File: config.mk
export PLATFORM = ihp-sg13g2
export DESIGN_NAME = encoder_rr_arbiter_flat
export DESIGN_NICKNAME = d
export VERILOG_FILES = /design/src/rtl/encoder_rr_arbiter_if.sv /design/src/rtl/encoder_rr_arbiter.sv /design/src/flat_wrapper.sv
export SDC_FILE = /design/constraint.sdc
export NUM_CORES = 1
export LEC_CHECK = 0
export BUFFER_PORTS_ARGS = -buffer_cell sg13g2_buf_2
export CAP_MARGIN = 20
export CORE_MARGIN = 17
export CORE_UTILIZATION = 35
export CTS_BUF_LIST = sg13g2_buf_2 sg13g2_buf_4 sg13g2_buf_8
export DETAILED_ROUTE_END_ITERATION = 10
export PLACE_DENSITY = 0.58
export SLEW_MARGIN = 20
export SYNTH_ARGS = -nofsm -noshare
export SYNTH_HDL_FRONTEND = slang
export SYNTH_SLANG_ARGS = --single-unit
File: constraint.sdc
create_clock -name clk -period 2.6 [get_ports clk]
set_clock_uncertainty 0.2 [all_clocks]
set_input_delay 0.13 -clock clk [delete_from_list [all_inputs] [get_ports clk]]
set_output_delay 0.13 -clock clk [all_outputs]
set_load 0.01 [all_outputs]
File: src/rtl/encoder_rr_arbiter_if.sv
// Request/grant bundle between up to seven requesters and the encoder arbiter.
// Handshake: a requester keeps req[i] high to ask for the encoder. It owns the encoder
// while grant[i] is high. It gives the encoder back with a single-cycle done pulse or by
// dropping req[i]. A grant that is held too long is withdrawn with a timeout pulse.
interface encoder_rr_arbiter_if;
    logic [6:0] req;
    logic       done;
    logic [6:0] grant;
    logic [2:0] grant_code;
    logic       grant_valid;
    logic       timeout;
    logic       state_dbg;

    modport master (
        output req, done,
        input  grant, grant_code, grant_valid, timeout, state_dbg
    );

    modport slave (
        input  req, done,
        output grant, grant_code, grant_valid, timeout, state_dbg
    );
endinterface

File: src/rtl/encoder_rr_arbiter.sv
// Round-robin arbiter that shares one 3-to-7 one-hot encoder between seven requesters.
// It drives the encoder code (binary or Gray) and a matching registered one-hot grant.
module encoder_rr_arbiter #(
    parameter bit USE_GRAY = 1'b0,
    parameter int MAX_HOLD = 15
) (
    input  logic clk,
    input  logic rst,
    encoder_rr_arbiter_if.slave bus
);
    typedef enum logic [0:0] {
        ST_IDLE  = 1'b0,
        ST_GRANT = 1'b1
    } state_t;

    localparam logic [7:0] LP_MAX_HOLD = 8'(MAX_HOLD);

    state_t     r_state;
    logic [2:0] r_ptr;
    logic [2:0] r_owner;
    logic [7:0] r_hold;
    logic [6:0] r_grant;
    logic [2:0] r_code;
    logic       r_valid;
    logic       r_timeout;

    state_t     w_state_n;
    logic [2:0] w_ptr_n;
    logic [2:0] w_owner_n;
    logic [7:0] w_hold_n;
    logic [6:0] w_grant_n;
    logic [2:0] w_code_n;
    logic       w_valid_n;
    logic       w_timeout_n;
    logic       w_found;
    logic [2:0] w_sel;

    // Code presented to the encoder for requester idx (idx+1, optionally Gray coded).
    function automatic logic [2:0] f_code(input logic [2:0] idx);
        logic [2:0] b;
        b = idx + 3'd1;
        return USE_GRAY ? (b ^ (b >> 1)) : b;
    endfunction

    // First requester at or after r_ptr, wrapping modulo 7.
    always_comb begin
        logic [3:0] idx;
        w_found = 1'b0;
        w_sel   = 3'd0;
        idx     = 4'd0;
        for (int k = 0; k < 7; k++) begin
            idx = {1'b0, r_ptr} + 4'(k);
            if (idx >= 4'd7) idx = idx - 4'd7;
            if (!w_found && bus.req[idx[2:0]]) begin
                w_found = 1'b1;
                w_sel   = idx[2:0];
            end
        end
    end

    always_comb begin
        w_state_n   = r_state;
        w_ptr_n     = r_ptr;
        w_owner_n   = r_owner;
        w_hold_n    = r_hold;
        w_grant_n   = r_grant;
        w_code_n    = r_code;
        w_valid_n   = r_valid;
        w_timeout_n = 1'b0;
        case (r_state)
            ST_IDLE: begin
                if (w_found) begin
                    w_state_n = ST_GRANT;
                    w_owner_n = w_sel;
                    w_hold_n  = 8'd1;
                    w_grant_n = 7'd1 << w_sel;
                    w_code_n  = f_code(w_sel);
                    w_valid_n = 1'b1;
                end
            end
            ST_GRANT: begin
                // done outranks withdrawal, which outranks the hold limit.
                if (bus.done || !bus.req[r_owner] || (r_hold == LP_MAX_HOLD)) begin
                    w_state_n   = ST_IDLE;
                    w_ptr_n     = (r_owner == 3'd6) ? 3'd0 : r_owner + 3'd1;
                    w_grant_n   = 7'd0;
                    w_code_n    = 3'd0;
                    w_valid_n   = 1'b0;
                    w_timeout_n = !bus.done && bus.req[r_owner];
                end else begin
                    w_hold_n = r_hold + 8'd1;
                end
            end
            default: w_state_n = ST_IDLE;
        endcase
    end

    always_ff @(posedge clk) begin
        if (rst) begin
            r_state   <= ST_IDLE;
            r_ptr     <= 3'd0;
            r_owner   <= 3'd0;
            r_hold    <= 8'd0;
            r_grant   <= 7'd0;
            r_code    <= 3'd0;
            r_valid   <= 1'b0;
            r_timeout <= 1'b0;
        end else begin
            r_state   <= w_state_n;
            r_ptr     <= w_ptr_n;
            r_owner   <= w_owner_n;
            r_hold    <= w_hold_n;
            r_grant   <= w_grant_n;
            r_code    <= w_code_n;
            r_valid   <= w_valid_n;
            r_timeout <= w_timeout_n;
        end
    end

    assign bus.grant       = r_grant;
    assign bus.grant_code  = r_code;
    assign bus.grant_valid = r_valid;
    assign bus.timeout     = r_timeout;
    assign bus.state_dbg   = r_state;
endmodule

File: src/flat_wrapper.sv
// flat-port wrapper written by rule: the top's interface ports become plain ports
module encoder_rr_arbiter_flat 
#(
    parameter bit USE_GRAY = 1'b0,
    parameter int MAX_HOLD = 15
)
  (clk, rst, bus_req, bus_done, bus_grant, bus_grant_code, bus_grant_valid, bus_timeout, bus_state_dbg);
  encoder_rr_arbiter_if bus_i ();
  input  logic clk;
  input  logic rst;
  input wire logic [$bits(bus_i.req)-1:0] bus_req;
  input wire logic [$bits(bus_i.done)-1:0] bus_done;
  output wire logic [$bits(bus_i.grant)-1:0] bus_grant;
  output wire logic [$bits(bus_i.grant_code)-1:0] bus_grant_code;
  output wire logic [$bits(bus_i.grant_valid)-1:0] bus_grant_valid;
  output wire logic [$bits(bus_i.timeout)-1:0] bus_timeout;
  output wire logic [$bits(bus_i.state_dbg)-1:0] bus_state_dbg;
  assign bus_i.req = bus_req;
  assign bus_i.done = bus_done;
  assign bus_grant = bus_i.grant;
  assign bus_grant_code = bus_i.grant_code;
  assign bus_grant_valid = bus_i.grant_valid;
  assign bus_timeout = bus_i.timeout;
  assign bus_state_dbg = bus_i.state_dbg;
  encoder_rr_arbiter #(.USE_GRAY(USE_GRAY), .MAX_HOLD(MAX_HOLD)) u_core (.clk(clk), .rst(rst), .bus(bus_i));
endmodule
Yosys cells after proc, flatten, opt, wreduce, memory -nomap -nowiden:

Cells that the tools add are included.

* logic and storage cells: 122
* bits in registers: 27

* shifts and indexed selects: 1
* bitwise logic cells: 2
* multiplexer cells: 53
* equal/unequal tests: 5
* add/sub/neg operators: 16
* reduce and logical (&&, ||, !) cells: 22
* $lt $le $gt $ge: 15

Operators with widths (count)
* 2-to-1 mux 3 bit: 17
* < comparator 3 x 4 -> 1 bit, second input constant: 8
* binary-select mux 1 bit (select 3 bit): 8
* >= comparator 4 x 3 -> 1 bit, second input constant: 6
* subtractor 3 bit, second input constant: 7
* 2-to-1 mux 1 bit: 19
* 2-to-1 mux 8 bit: 2
* case mux 8 bit (2 select lines): 1
* 2-to-1 mux 7 bit: 2
* case mux 7 bit (2 select lines): 1
* adder 3 x 3 -> 4 bit, second input constant: 3
* adder 3 x 2 -> 4 bit, second input constant: 2
* adder 8 x 1 -> 8 bit, second input constant: 1
* == test 8 x 4 -> 1 bit, second input constant: 1
* logical NOT 1 bit: 8
* AND reduction 2 bit: 4
* logical AND 1 bit: 7
* left shift 1 x 3 -> 7 bit, first input constant: 1
* adder 3 x 1 -> 3 bit, second input constant: 2
* case mux 3 bit (2 select lines): 1
* adder 3 x 1 -> 4 bit, second input constant: 1
* != test 2 bit, second input constant: 2
* case mux 1 bit (2 select lines): 2
* == test 3 bit, second input constant: 1
* 5 further kinds: 7

Longest topological paths before layout:

Gate-level depths: netlist of run 1.

* depth after elaboration: 26
* mapped depth: 15
* gate-level depth less buffers: 10

Worst setup path after synthesis of run 1:

Ideal clock, no wire load.

* path kind: reg2reg
* start point: register u_core.r_ptr[1]
* end point: register u_core.r_grant[6], in the netlist u_core.bus.grant[6]
* library setup time: 133 ps
* setup slack: 704 ps
* required time: 2267 ps
* data arrival time: 1563 ps
* stages on the path, launching flop included: 14
* clock period less this slack: 1896 ps
* path buffers: 3
* path through: dfrbpq_1 -> buf_8 -> buf_8 -> nor2b_1 -> mux2_1 -> a21oi_1 -> a221oi_1 -> a221oi_1 -> a21oi_1 -> or4_1 -> buf_1 -> nor2_1 -> nand2_1 -> o21ai_1

* longest elaborated chain between the ends: 26

RTL lines
* start: declaration: RTL line encoder_rr_arbiter.sv:19 `logic [2:0] r_ptr;`
* start signal: assignment: RTL line encoder_rr_arbiter.sv:110 `r_ptr <= w_ptr_n;`
* branches (longest 26 deep; another with adder 3 x 1 -> 4 bit)
* end signal: assignment: RTL line encoder_rr_arbiter.sv:113 `r_grant <= w_grant_n;`
* end: declaration: RTL line encoder_rr_arbiter.sv:22 `logic [6:0] r_grant;`

Several ways; the timed one is not identified. The select of a mux whose other input is x is not followed.
A chain may end at the register's enable or synchronous reset.

Worst setup path after layout of run 1:

* start point: register u_core.r_ptr[2]
* end point: register u_core.r_grant[4], in the netlist u_core.bus.grant[4]

The elaborated chain is that of the path after synthesis.

==> results.txt, run 1 <==
----------------------------------------------------
[Outcome]
  Result of the run ... completed

[Critical path]
  Cell with the largest stage delay on the worst path ... sg13g2_dfrbpq_1
  Most frequent cell on the critical path ... sg13g2_buf_1
  Buffers and inverters on the worst path ... 4
  Endpoint of the most critical register-to-register path ... u_core.bus.grant[4]
  Element type at the critical path start ... register
  Critical path's largest stage delay ... 280 ps
  Critical path peak fanout ... 8
  Worst path arrival time ... 2260 ps
  R2R setup slack ... approximately 210 ps
  Critical Setup Path Class ... reg2reg
  Cell Chain, Critical Path ... buf_1 > inv_1 > buf_1 > buf_1 > a21oi_1 > or2_1 > or4_1 > nand3_1 > a21oi_1 > nand3_1 > or2_1 > o21ai_1
  Endpoint type of the worst setup path ... register
  Category of cells accounting for the largest share of critical-path delay ... simple AND/OR/NAND/NOR gates
  Reg2reg path depth ... 12
  Launching point of the worst reg2reg path ... u_core.r_ptr[2]
  Critical path required time ... roughly 2500 ps

[Drt]
  Total vias in the final route ... between 2000 and 3000
  Number of optimization iterations in the first detailed-route pass ... 4
  Count of nets left with antenna violations after detail routing ... 0
  Number of DRC violations after detailed routing ... 0
  Post-DR vias/cell ... 6.30
  Routed length per instance ... about 23 um
  Sum of routed wire length over all layers ... around 9.0 mm
  First DRT Iteration DRCs ... 174

[Yosys]
  Cell variety after synth ... 34
  Number of instances in the synthesized netlist ... between 300 and 400
  Top post-synthesis cells by area ... sg13g2_dfrbpq_1, sg13g2_a21oi_1, sg13g2_nor2_1
  Post-Synthesis Mean Instance Area ... roughly 13 um2
  Combined area of all synthesized cells ... 4290 um2
  Sequential cell area fraction in the yosys report ... a little under a third
  Main synth FF type ... sg13g2_dfrbpq_1
  Post-synthesis cell type with the largest combined area ... sg13g2_dfrbpq_1
  Flip-flop and latch count after synthesis ... 27
  YS warnings ... 1
  Area share of the largest cell type after synthesis ... a little under a third

[STA]
  F_max ... between 400 and 500 MHz
  Hold violation total from the final report ... 0
  Worst Tran Pin Value ... ~320 ps
  Pins over their fanout limit ... 0
  Total of endpoints with negative setup slack in the final report ... 0
  Max-slew violation total from the final report ... 0
  RSZ-0062 raised after global routing ... false
  Final period utilization ... ~90%
  Minimum clock period after layout ... 2390 ps
  Slew Limit Headroom ... between 80% and 90%
  Sum of negative setup slack ... 0 ps

[Die]
  Number of I/O pins ... 23
  Die Span Y ... 145 um
  Starting density of the core ... ~37%
  Die width ... between 100 and 150 um
  Area of the die ... between 20000 and 25000 um2
  Row count ... 28
  N_taps ... 0
  Std-Cell Core Area ... 11700 um2

[Layout]
  Layout cell share with drive strength beyond 1 ... under 10%
  Area added between synthesis and finish ... 13.0%
  Antenna fix cells ... 0
  Nets ... around 410

[Pwr]
  Overall power of the completed layout ... ~1.3 mW
  Pwr/cell area ... roughly 270 nW/um2
  VDD IR-drop max ... 0.00326 V
  P_leak ... ~440 nW

[Placed design]
  Final weighted congestion in routability-driven placement ... approximately 0.5
  HPWL after detailed placement ... between 7 and 8 mm
  Buffers on Ports ... 22

[Min path]
  Hold Crit Class ... reg2reg
  Hold path depth ... 2
  Start point of the worst hold path ... u_core.bus.grant[1]
  Hold EP ... u_core.bus.grant[1]

[Clock network]
  CTS Sinks ... 27
  CTS Buf Count ... 5
  Number of levels the H-tree was split into ... 2
  Root buffer cell ... sg13g2_buf_4
  CTS clock-pin slew for the worst setup and hold paths ... ~50 ps
  Bufs on Longest Clock Path ... 2
  TritonCTS clock tree ... built
  Worst-skew pair later-pin latency ... about 200 ps

[Flow run]
  Max Cap Viol ... 0

[Global routing]
  Pin count of the biggest net entering global routing ... 9
  Initial antenna violation count ... 0
  Global-route wire length before repair ... roughly 15 mm
  GRT Overall Usage ... 5.96%
  Vias in the first global route ... between 2000 and 2500
  GR Overflow Total ... 0

----------------------------------------------------
==> layout make-up <==
| cell class | instances | area, um2 |
|---|---|---|
| Clock inverter | 1 | 5.44 |
| Inverter | 10 | 54.4 |
| Tie cell | 27 | 196 |
| Clock buffer | 5 | 72.6 |
| Multi-Input combinational cell | 265 | 2670 |
| Sequential cell | 27 | 1320 |
| Fill cell | 762 | 6830 |
| Timing Repair Buffer | 62 | 532 |
==> state kept, by name, summed over array words and instances, names as in the netlist <==
register                cells
u_core.bus.grant            7
u_core.bus.grant_code       3
u_core.bus.grant_valid      1
u_core.bus.state_dbg        1
u_core.bus.timeout          1
u_core.r_hold               8
u_core.r_owner              3
u_core.r_ptr                3
==> per-layer routing <==
layer,up-vias,wire [um],GRT usage (%)
Metal2,1113,4670,15.6
Metal5,-,0,0
Metal1,1294,-,-
Metal3,93,3760,8.87
Metal4,0,549,0.241
==> logic make-up (layout without fill, tap and decap cells) <==
family          count (synthesis)  after routing  share of synthesized area [%]
compound gates                 85             85                           20.3
mux                            13             13                           6.42
flops                          27             27                           30.8
simple gates                  159            159                           32.8
other cells                     1             27                          0.169
buf+inv                        31             78                           6.84
xor+xnor                        8              8                           2.70
==> tightest hold or removal path, cell delays in order (launching register included) <==
cell,delay [ps]
sg13g2_dfrbpq_1,190
sg13g2_nand2_1,40
sg13g2_o21ai_1,40
==> repair_timing <==
action / in CTS / in global routing
hold buffers: 2 / 0
endpoints found under the hold margin: 5 / 0
gates resized for setup: 0 / 0
setup endpoints to repair: 0 / 2
setup buffers: 0 / 4
==> placed cells by master, fill, tap and decap left out, types with 2 or more instances in the layout <==
| cell | synthesis | layout |
|---|---|---|
| sg13g2_a21o_1 | 5 | 5 |
| sg13g2_a21oi_1 | 31 | 31 |
| sg13g2_a221oi_1 | 11 | 11 |
| sg13g2_a22oi_1 | 9 | 9 |
| sg13g2_and2_1 | 11 | 11 |
| sg13g2_and3_1 | 2 | 2 |
| sg13g2_and4_1 | 2 | 2 |
| sg13g2_buf_1 | 8 | 33 |
| sg13g2_buf_2 | 8 | 26 |
| sg13g2_buf_4 | 1 | 5 |
| sg13g2_dfrbpq_1 | 27 | 27 |
| sg13g2_dlygate4sd3_1 | 0 | 2 |
| sg13g2_inv_1 | 10 | 11 |
| sg13g2_mux2_1 | 11 | 11 |
| sg13g2_mux4_1 | 2 | 2 |
| sg13g2_nand2_1 | 30 | 30 |
| sg13g2_nand2b_1 | 10 | 10 |
| sg13g2_nand3_1 | 11 | 11 |
| sg13g2_nand3b_1 | 4 | 4 |
| sg13g2_nand4_1 | 8 | 8 |
| sg13g2_nor2_1 | 37 | 37 |
| sg13g2_nor2b_1 | 13 | 13 |
| sg13g2_nor2b_2 | 3 | 3 |
| sg13g2_nor3_1 | 7 | 7 |
| sg13g2_nor4_1 | 5 | 5 |
| sg13g2_o21ai_1 | 28 | 28 |
| sg13g2_or2_1 | 11 | 11 |
| sg13g2_or4_1 | 3 | 3 |
| sg13g2_tiehi | 1 | 27 |
| sg13g2_xnor2_1 | 3 | 3 |
| sg13g2_xor2_1 | 5 | 5 |
==> report_power, final <==
part,switching [mW],internal (mW)
clock network,0.0874,0.0724
logic,0.278,0.199
registers,0.0295,0.628
total,0.395,0.899
==> how the worst max path moves through the flow <==
stage / from / to / slack, ps / depth (start not counted)
floorplan: u_core.r_ptr[1] / u_core.bus.grant[6] / 700 / 13
global placement: u_core.r_ptr[0] / u_core.bus.grant_code[2] / 240 / 10
detailed placement: u_core.r_ptr[0] / u_core.bus.grant_code[2] / 260 / 10
CTS: u_core.r_ptr[0] / u_core.bus.grant_code[2] / 220 / 10
global route: u_core.r_ptr[2] / u_core.bus.grant[0] / 10 / 12
finish: u_core.r_ptr[2] / u_core.bus.grant[4] / 210 / 12
==> synth_stat cells, types with 5 or more instances <==
cell type	instances
sg13g2_mux2_1	11
sg13g2_nand4_1	8
sg13g2_o21ai_1	28
sg13g2_a22oi_1	9
sg13g2_a21o_1	5
sg13g2_buf_1	8
sg13g2_a221oi_1	11
sg13g2_nor2_1	37
sg13g2_buf_2	8
sg13g2_nor3_1	7
sg13g2_nand3_1	11
sg13g2_and2_1	11
sg13g2_nor4_1	5
sg13g2_xor2_1	5
sg13g2_nand2_1	30
sg13g2_or2_1	11
sg13g2_inv_1	10
sg13g2_nand2b_1	10
sg13g2_nor2b_1	13
sg13g2_a21oi_1	31
sg13g2_dfrbpq_1	27
==> per-stage QoR <==
step / hold WS, ps / instance area, um2 / cells / worst slack (ps) / util, %
floorplan: 41.2 / 4480 / 350 / 704 / -
global placement: 77.4 / 4710 / 385 / 245 / 40.3
detailed placement: 78.6 / 4710 / 385 / 257 / 40.3
CTS: 92.1 / 4820 / 393 / 216 / 41.3
global route: 108 / 4850 / 397 / 11.0 / 41.5
finish: 87.9 / 4850 / 397 / 206 / 41.5
Note: power is estimated with default switching activity, not from simulation.
==> run 2, diff against run 1 <==
--- a/config.mk
+++ b/config.mk
@@ -8,10 +8,10 @@
 export BUFFER_PORTS_ARGS = -buffer_cell sg13g2_buf_2
 export CAP_MARGIN = 20
 export CORE_MARGIN = 17
-export CORE_UTILIZATION = 35
+export CORE_UTILIZATION = 45
 export CTS_BUF_LIST = sg13g2_buf_2 sg13g2_buf_4 sg13g2_buf_8
 export DETAILED_ROUTE_END_ITERATION = 10
-export PLACE_DENSITY = 0.58
+export PLACE_DENSITY = 0.7
 export SLEW_MARGIN = 20
 export SYNTH_ARGS = -nofsm -noshare
 export SYNTH_HDL_FRONTEND = slang
==> run 2 against run 1 <==
Global-route usage rose by 1.3 points. Routed wire length is 3.2% higher. Final cell count is 0.76% higher. Highest routed layer unchanged.
==> results.txt, run 2 (synthesis gave the netlist of run 1 again) <==
----------------------------------------------------
[Pwr]
  Switching part of the total ... 30.8% (+0.29 points)
  Overall power of the completed layout ... 1.31 mW (+1.3%)
  Comb pwr share ... 37.7% (+0.9 points)
  Cell internal pwr ... 907 uW (+0.89%)
  Clock network power share ... 12.3% (about the same)
  VDD IR-drop max ... 0.00192 V (-41%)
  Pwr/cell area ... 269 nW/um2 (+1.0%)
  Switching power summed over all nets ... 404 uW (+2.3%)
  P_leak ... 282 nW (-36%)
  Sequential Power Share ... 50.0% (-0.8 points)

[Min path]
  Hold Crit Class ... reg2reg
  Hold path depth ... 2 (unchanged)

[Critical path]
  Worst path arrival time ... 2330 ps (+70 ps)
  Cell with the largest stage delay on the worst path ... sg13g2_or4_1
  Critical path required time ... 2460 ps (about the same)
  Endpoint type of the worst setup path ... register
  Cell Chain, Critical Path ... buf_2 > buf_2 > buf_2 > mux2_1 > a21oi_2 > a221oi_1 > buf_1 > a221oi_1 > a21oi_1 > or4_1 > buf_1 > xnor2_1 > o21ai_1
  Critical Setup Path Class ... reg2reg
  Reg2reg path depth ... 13 (+1)
  Critical path peak fanout ... 8 (unchanged)
  Most frequent cell on the critical path ... sg13g2_buf_2
  Element type at the critical path start ... register
  Critical path's largest stage delay ... 300 ps (+20 ps)

[Clock network]
  Worst-skew pair later-pin latency ... 200 ps (about the same)
  CTS clock-pin slew for the worst setup and hold paths ... 50 ps (about the same)
  Number of levels the H-tree was split into ... 2 (unchanged)
  Bufs on Longest Clock Path ... 2 (unchanged)
  CTS Sinks ... 27 (unchanged)
  CTS Buf Count ... 5 (unchanged)
  TritonCTS clock tree ... built
  Root buffer cell ... sg13g2_buf_4

[STA]
  Final worst setup slack ... 124 ps (-81.4 ps)
  F_max ... 404 MHz (-3.3%)
  Hold violation total from the final report ... 0 (unchanged)
  Final period utilization ... 95.2% (+3.1 points)
  Total of endpoints with negative setup slack in the final report ... 0 (unchanged)
  Sum of negative setup slack ... 0 ps (unchanged)
  Slew Limit Headroom ... 87.2% (-0.20 points)
  Pins over their fanout limit ... 0 (unchanged)
  Max-slew violation total from the final report ... 0 (unchanged)
  Minimum clock period after layout ... 2480 ps (+81.4 ps)
  Worst Tran Pin Value ... 320 ps (+5.03 ps)

[Layout]
  Finished layout cell area ... 4870 um2 (+0.26%)
  Number of fill cells ... 568 (-25%)
  Final design utilization ... 53.1% (+12 points)
  Flip-flop count of the largest register, all copies and words added ... 8 (unchanged)
  Nets ... 411 (+0.74%)
  Most frequent standard cell in the layout excluding fill and tap cells ... sg13g2_nor2_1
  Multi-input gate area ... 2680 um2 (+0.20%)
  Antenna fix cells ... 0 (unchanged)
  Layout cell share with drive strength beyond 1 ... 9.75% (+0.18 points)
  Area added between synthesis and finish ... 13.3%
  Largest Register ... u_core.r_hold
  Highest-count cells in the layout ignoring fill and taps ... sg13g2_nor2_1, sg13g2_buf_1, sg13g2_nand2_1, sg13g2_a21oi_1, sg13g2_o21ai_1
  Flip-flop and latch area ... 1320 um2 (unchanged)

[Global routing]
  Pin count of the biggest net entering global routing ... 9 (unchanged)
  GR Overflow Total ... 0 (unchanged)
  GRT Overall Usage ... 7.30% (+1.3 points)
  Initial antenna violation count ... 0 (unchanged)
  Global-route wire length before repair ... 14.7 mm (-2.3%)
  Vias in the first global route ... 2430 (-2.7%)

[Die]
  Number of I/O pins ... 23 (unchanged)
  N_taps ... 0 (unchanged)
  Die Span Y ... 132 um (-9.0%)
  Die width ... 132 um (-9.0%)
  Area of the die ... 17300 um2 (-17%)
  Row count ... 25 (-11%)
  Starting density of the core ... 46.9% (+10 points)
  Std-Cell Core Area ... 9160 um2 (-22%)

[Placed design]
  Buffers on Ports ... 22 (unchanged)
  Pre-CTS setup slack ... 140 ps (-117 ps)
  Placed standard-cell area ... 4670 um2 (-1.0%)
  HPWL after detailed placement ... 7.25 mm (+0.31%)
  Final weighted congestion in routability-driven placement ... 0.493 (-1.7%)

[Outcome]
  Result of the run ... completed

[Drt]
  Sum of routed wire length over all layers ... 9.27 mm (+3.2%)
  Number of DRC violations after detailed routing ... 0 (unchanged)
  Number of optimization iterations in the first detailed-route pass ... 4 (unchanged)
  Total vias in the final route ... 2531 (+1.2%)
  Post-DR vias/cell ... 6.33 (+0.48%)
  First DRT Iteration DRCs ... 200 (+15%)
  Count of nets left with antenna violations after detail routing ... 0 (unchanged)
  Routed length per instance ... 23.2 um (+2.4%)

[Flow run]
  Max Cap Viol ... 0 (unchanged)

----------------------------------------------------
run 2: cell types whose count changed in the layout (fill, tap and decap cells not counted):
cell	change
sg13g2_a21oi_1	-1
sg13g2_a21oi_2	+1
sg13g2_buf_1	+3
sg13g2_buf_2	+1
sg13g2_buf_8	-1
run 2: power groups by stage:
stage | sequential, mW | combinational, mW | clock [mW]
final | 0.656 | 0.494 | 0.161
after detailed placement | 0.663 | 0.455 | 0
after CTS | 0.655 | 0.458 | 0.169
after floorplan | 0.660 | 0.347 | 0
after global routing | 0.659 | 0.544 | 0.181
after global placement | 0.662 | 0.452 | 0
run 2: final cells by class:
type | count | area share [%]
clock buffer | 5 | 1.49
clock inverter | 1 | 0.112
inverter | 10 | 1.12
multi-input combinational | 265 | 55.0
sequential | 27 | 27.2
tie | 27 | 4.03
timing repair buffer | 65 | 11.1
run 2: critical path, delay by kind of cell (launching register included):
kind / cells / cell delay [ps]
AOI/OAI and AO/OA: 5 / 660
xor gates and xnor gates: 1 / 90
buffers and inverters: 5 / 610
DFF: 1 / 270
muxes: 1 / 220
and+or+nand+nor: 1 / 300
run 2: routing by layer:
metal	wire (um)	track usage (%)
Metal3	3980	11.3
Metal4	645	0.271
Metal5	0	0
Metal2	4640	18.6
run 2: path summary, 6_finish.rpt:
path | endpoint | startpoint | slack, ps
setup / recovery | u_core.bus.grant_code[1] | u_core.r_ptr[0] | 120
hold / removal | u_core.bus.grant[1] | u_core.bus.grant[1] | 90
setup reg to reg | u_core.bus.grant_code[1] | u_core.r_ptr[0] | 120
hold reg to reg | u_core.bus.grant[1] | u_core.bus.grant[1] | 90
run 2: what timing repair did:
item,4_1_cts,5_1_grt
endpoints found under the hold margin,5,0
resized for setup,0,2
hold buffers,2,0
setup buffers,0,11
endpoints found under the setup margin,0,12
run 2: through the flow:
stage,hold WS (ps),cells
3_5_place_dp,82.2,381
2_1_floorplan,41.2,350
6_report,92.4,400
3_3_place_gp,74.8,381
5_1_grt,108,400
4_1_cts,95.7,389
==> run 3, diff against run 2 <==
--- a/config.mk
+++ b/config.mk
@@ -11,6 +11,7 @@
 export CORE_UTILIZATION = 45
 export CTS_BUF_LIST = sg13g2_buf_2 sg13g2_buf_4 sg13g2_buf_8
 export DETAILED_ROUTE_END_ITERATION = 10
+export HOLD_SLACK_MARGIN = 0.12
 export PLACE_DENSITY = 0.7
 export SLEW_MARGIN = 20
 export SYNTH_ARGS = -nofsm -noshare
==> run 3 against run 2 <==
Final cell count is 2.8% higher. First-iteration DRC count grew 9.5%. Power is 2.4% higher. Clock power about the same. Combinational power up 6.9%. Register-to-register slack gained 20 ps. Core utilization increased by 1.8 points. Sequential share of layout area decreased by 0.89 points. Maximum frequency increased by 0.65%. Sequential cell count unchanged. Highest routed layer unchanged.
==> results.txt, run 3 (synthesis gave the netlist of run 1 again) <==
----------------------------------------------------
[STA]
  Final period utilization ... 94.6% (-0.62 points)
  Worst Tran Pin Value ... 321 ps (+0.555 ps)
  Total of endpoints with negative setup slack in the final report ... 0 (unchanged)
  Pins over their fanout limit ... 0 (unchanged)
  Final worst setup slack ... 140 ps (+16.0 ps)
  F_max ... 407 MHz (+0.65%)
  RSZ-0062 raised after global routing ... false
  Max-slew violation total from the final report ... 0 (unchanged)
  Sum of negative setup slack ... 0 ps (unchanged)
  Slew Limit Headroom ... 87.2% (about the same)
  Hold violation total from the final report ... 0 (unchanged)
  Minimum clock period after layout ... 2460 ps (-16.0 ps)

[Placed design]
  Pre-CTS setup slack ... 140 ps (unchanged)
  Count of placed standard cells including taps ... 381 (unchanged)
  Buffers on Ports ... 22 (unchanged)
  HPWL after detailed placement ... 7.25 mm (unchanged)
  Final weighted congestion in routability-driven placement ... 0.493 (unchanged)

[Die]
  Number of I/O pins ... 23 (unchanged)
  Starting density of the core ... 46.9% (unchanged)
  Die width ... 132 um (unchanged)
  Die Span Y ... 132 um (unchanged)
  Area of the die ... 17300 um2 (unchanged)
  Row count ... 25 (unchanged)
  N_taps ... 0 (unchanged)
  Std-Cell Core Area ... 9160 um2 (unchanged)

[Layout]
  Flip-flop count of the largest register, all copies and words added ... 8 (unchanged)
  Layout cell share with drive strength beyond 1 ... 9.73% (-0.018 points)
  Flip-flop and latch area ... 1320 um2 (unchanged)
  Largest Register ... u_core.r_hold
  Most frequent standard cell in the layout excluding fill and tap cells ... sg13g2_buf_1
  Final design utilization ... 54.9% (+1.8 points)
  Area added between synthesis and finish ... 17.2%
  Antenna fix cells ... 0 (unchanged)
  Number of fill cells ... 550 (-3.2%)
  Multi-input gate area ... 2680 um2 (+0.14%)
  Highest-count cells in the layout ignoring fill and taps ... sg13g2_buf_1, sg13g2_nor2_1, sg13g2_nand2_1, sg13g2_a21oi_1, sg13g2_o21ai_1
  Nets ... 422 (+2.7%)
  Layout Cells excl Fill ... 411 (+2.8%)

[Drt]
  Count of nets left with antenna violations after detail routing ... 0 (unchanged)
  Sum of routed wire length over all layers ... 9.41 mm (+1.6%)
  Number of DRC violations after detailed routing ... 0 (unchanged)
  Post-DR vias/cell ... 6.22 (-1.6%)
  Number of optimization iterations in the first detailed-route pass ... 4 (unchanged)
  Routed length per instance ... 22.9 um (-1.1%)
  First DRT Iteration DRCs ... 219 (+9.5%)
  Total vias in the final route ... 2558 (+1.1%)

[Pwr]
  Switching power summed over all nets ... 407 uW (+0.87%)
  Switching part of the total ... 30.3% (-0.47 points)
  VDD IR-drop max ... 0.00374 V (+94%)
  Comb pwr share ... 39.3% (+1.6 points)
  Sequential Power Share ... 48.7% (-1.3 points)
  Cell internal pwr ... 936 uW (+3.1%)
  Pwr/cell area ... 267 nW/um2 (-0.93%)
  Clock network power share ... 11.9% (-0.4 points)
  P_leak ... 276 nW (-2.0%)

[Critical path]
  Element type at the critical path start ... register
  Critical Setup Path Class ... reg2reg
  Critical path required time ... 2460 ps (about the same)
  Critical path peak fanout ... 8 (unchanged)
  Worst path arrival time ... 2320 ps (about the same)
  Endpoint type of the worst setup path ... register

[Clock network]
  CTS Buf Count ... 5 (unchanged)
  Worst-skew pair later-pin latency ... 200 ps (about the same)
  Number of levels the H-tree was split into ... 2 (unchanged)
  TritonCTS clock tree ... built
  CTS Sinks ... 27 (unchanged)
  CTS clock-pin slew for the worst setup and hold paths ... 50 ps (about the same)
  Root buffer cell ... sg13g2_buf_4
  Bufs on Longest Clock Path ... 2 (unchanged)

[Global routing]
  GRT Overall Usage ... 7.48% (+0.18 points)
  Vias in the first global route ... 2483 (+2.2%)
  Pin count of the biggest net entering global routing ... 9 (unchanged)
  Global-route wire length before repair ... 15.1 mm (+3.0%)
  Initial antenna violation count ... 0 (unchanged)
  GR Overflow Total ... 0 (unchanged)

[Min path]
  Hold Crit Class ... reg2reg

[Outcome]
  Result of the run ... completed

[Flow run]
  Max Cap Viol ... 0 (unchanged)

----------------------------------------------------
## run 3: cell types whose count changed in the layout (fill, tap and decap cells not counted), sizes merged
cell / change
buf: +2
dlygate4sd3: +9
## run 3: through the flow
step / hold WS, ps / instance area [um2] / total power, mW
floorplan: 41.2 / 4480 / 1.01
CTS: 127 / 4920 / 1.31
global route: 147 / 5030 / 1.42
finish: 130 / 5030 / 1.34
detailed placement: 82.2 / 4670 / 1.12
global placement: 74.8 / 4670 / 1.11
## run 3: critical path, stage by stage (launching register included)
cell and delay [ps]:
sg13g2_dfrbpq_1 260, sg13g2_buf_2 160, sg13g2_buf_2 110, sg13g2_buf_2 120, sg13g2_mux2_1 220, sg13g2_a21oi_2 130
sg13g2_a221oi_1 140, sg13g2_buf_1 110, sg13g2_a221oi_1 180, sg13g2_a21oi_1 110, sg13g2_or4_1 300, sg13g2_buf_1 110
sg13g2_xnor2_1 90, sg13g2_o21ai_1 90
## run 3: final cells by class
cell class,count,share of cell area [%]
Clock buffer,5,1.44
Clock inverter,1,0.108
Inverter,10,1.08
Multi-Input combinational cell,265,53.3
Sequential cell,27,26.3
Tie cell,27,3.89
Timing Repair Buffer,76,13.9
## run 3: per-layer routing
metal	wire (um)	vias up	part of all wire, %	global-route usage [%]
Metal1	-	1321	-	-
Metal2	4700	1117	50	19.2
Metal3	4040	120	43	11.5
Metal4	681	0	7.2	0.271
Metal5	0	-	0	0
## run 3: worst paths after layout
kind,startpoint,to,slack (ps),cells after the start
hold reg to reg,u_core.bus.grant_code[0],u_core.bus.grant_code[0],130,2
hold / removal,u_core.bus.grant_code[0],u_core.bus.grant_code[0],130,2
setup / recovery,u_core.r_ptr[0],u_core.bus.grant_code[1],140,13
setup reg to reg,u_core.r_ptr[0],u_core.bus.grant_code[1],140,13
## run 3: timing repair
item | in CTS | in global routing
hold buffers | 11 | 0
resized for setup | 0 | 3
endpoints found under the setup margin | 0 | 12
endpoints found under the hold margin | 18 | 0
setup buffers | 0 | 13
## run 3: power groups by stage
stage | Clock (mW) | Combinational (mW) | Sequential (mW)
floorplan | 0 | 0.347 | 0.660
global placement | 0 | 0.452 | 0.662
detailed placement | 0 | 0.455 | 0.663
CTS | 0.169 | 0.488 | 0.654
global route | 0.181 | 0.580 | 0.658
finish | 0.160 | 0.528 | 0.655
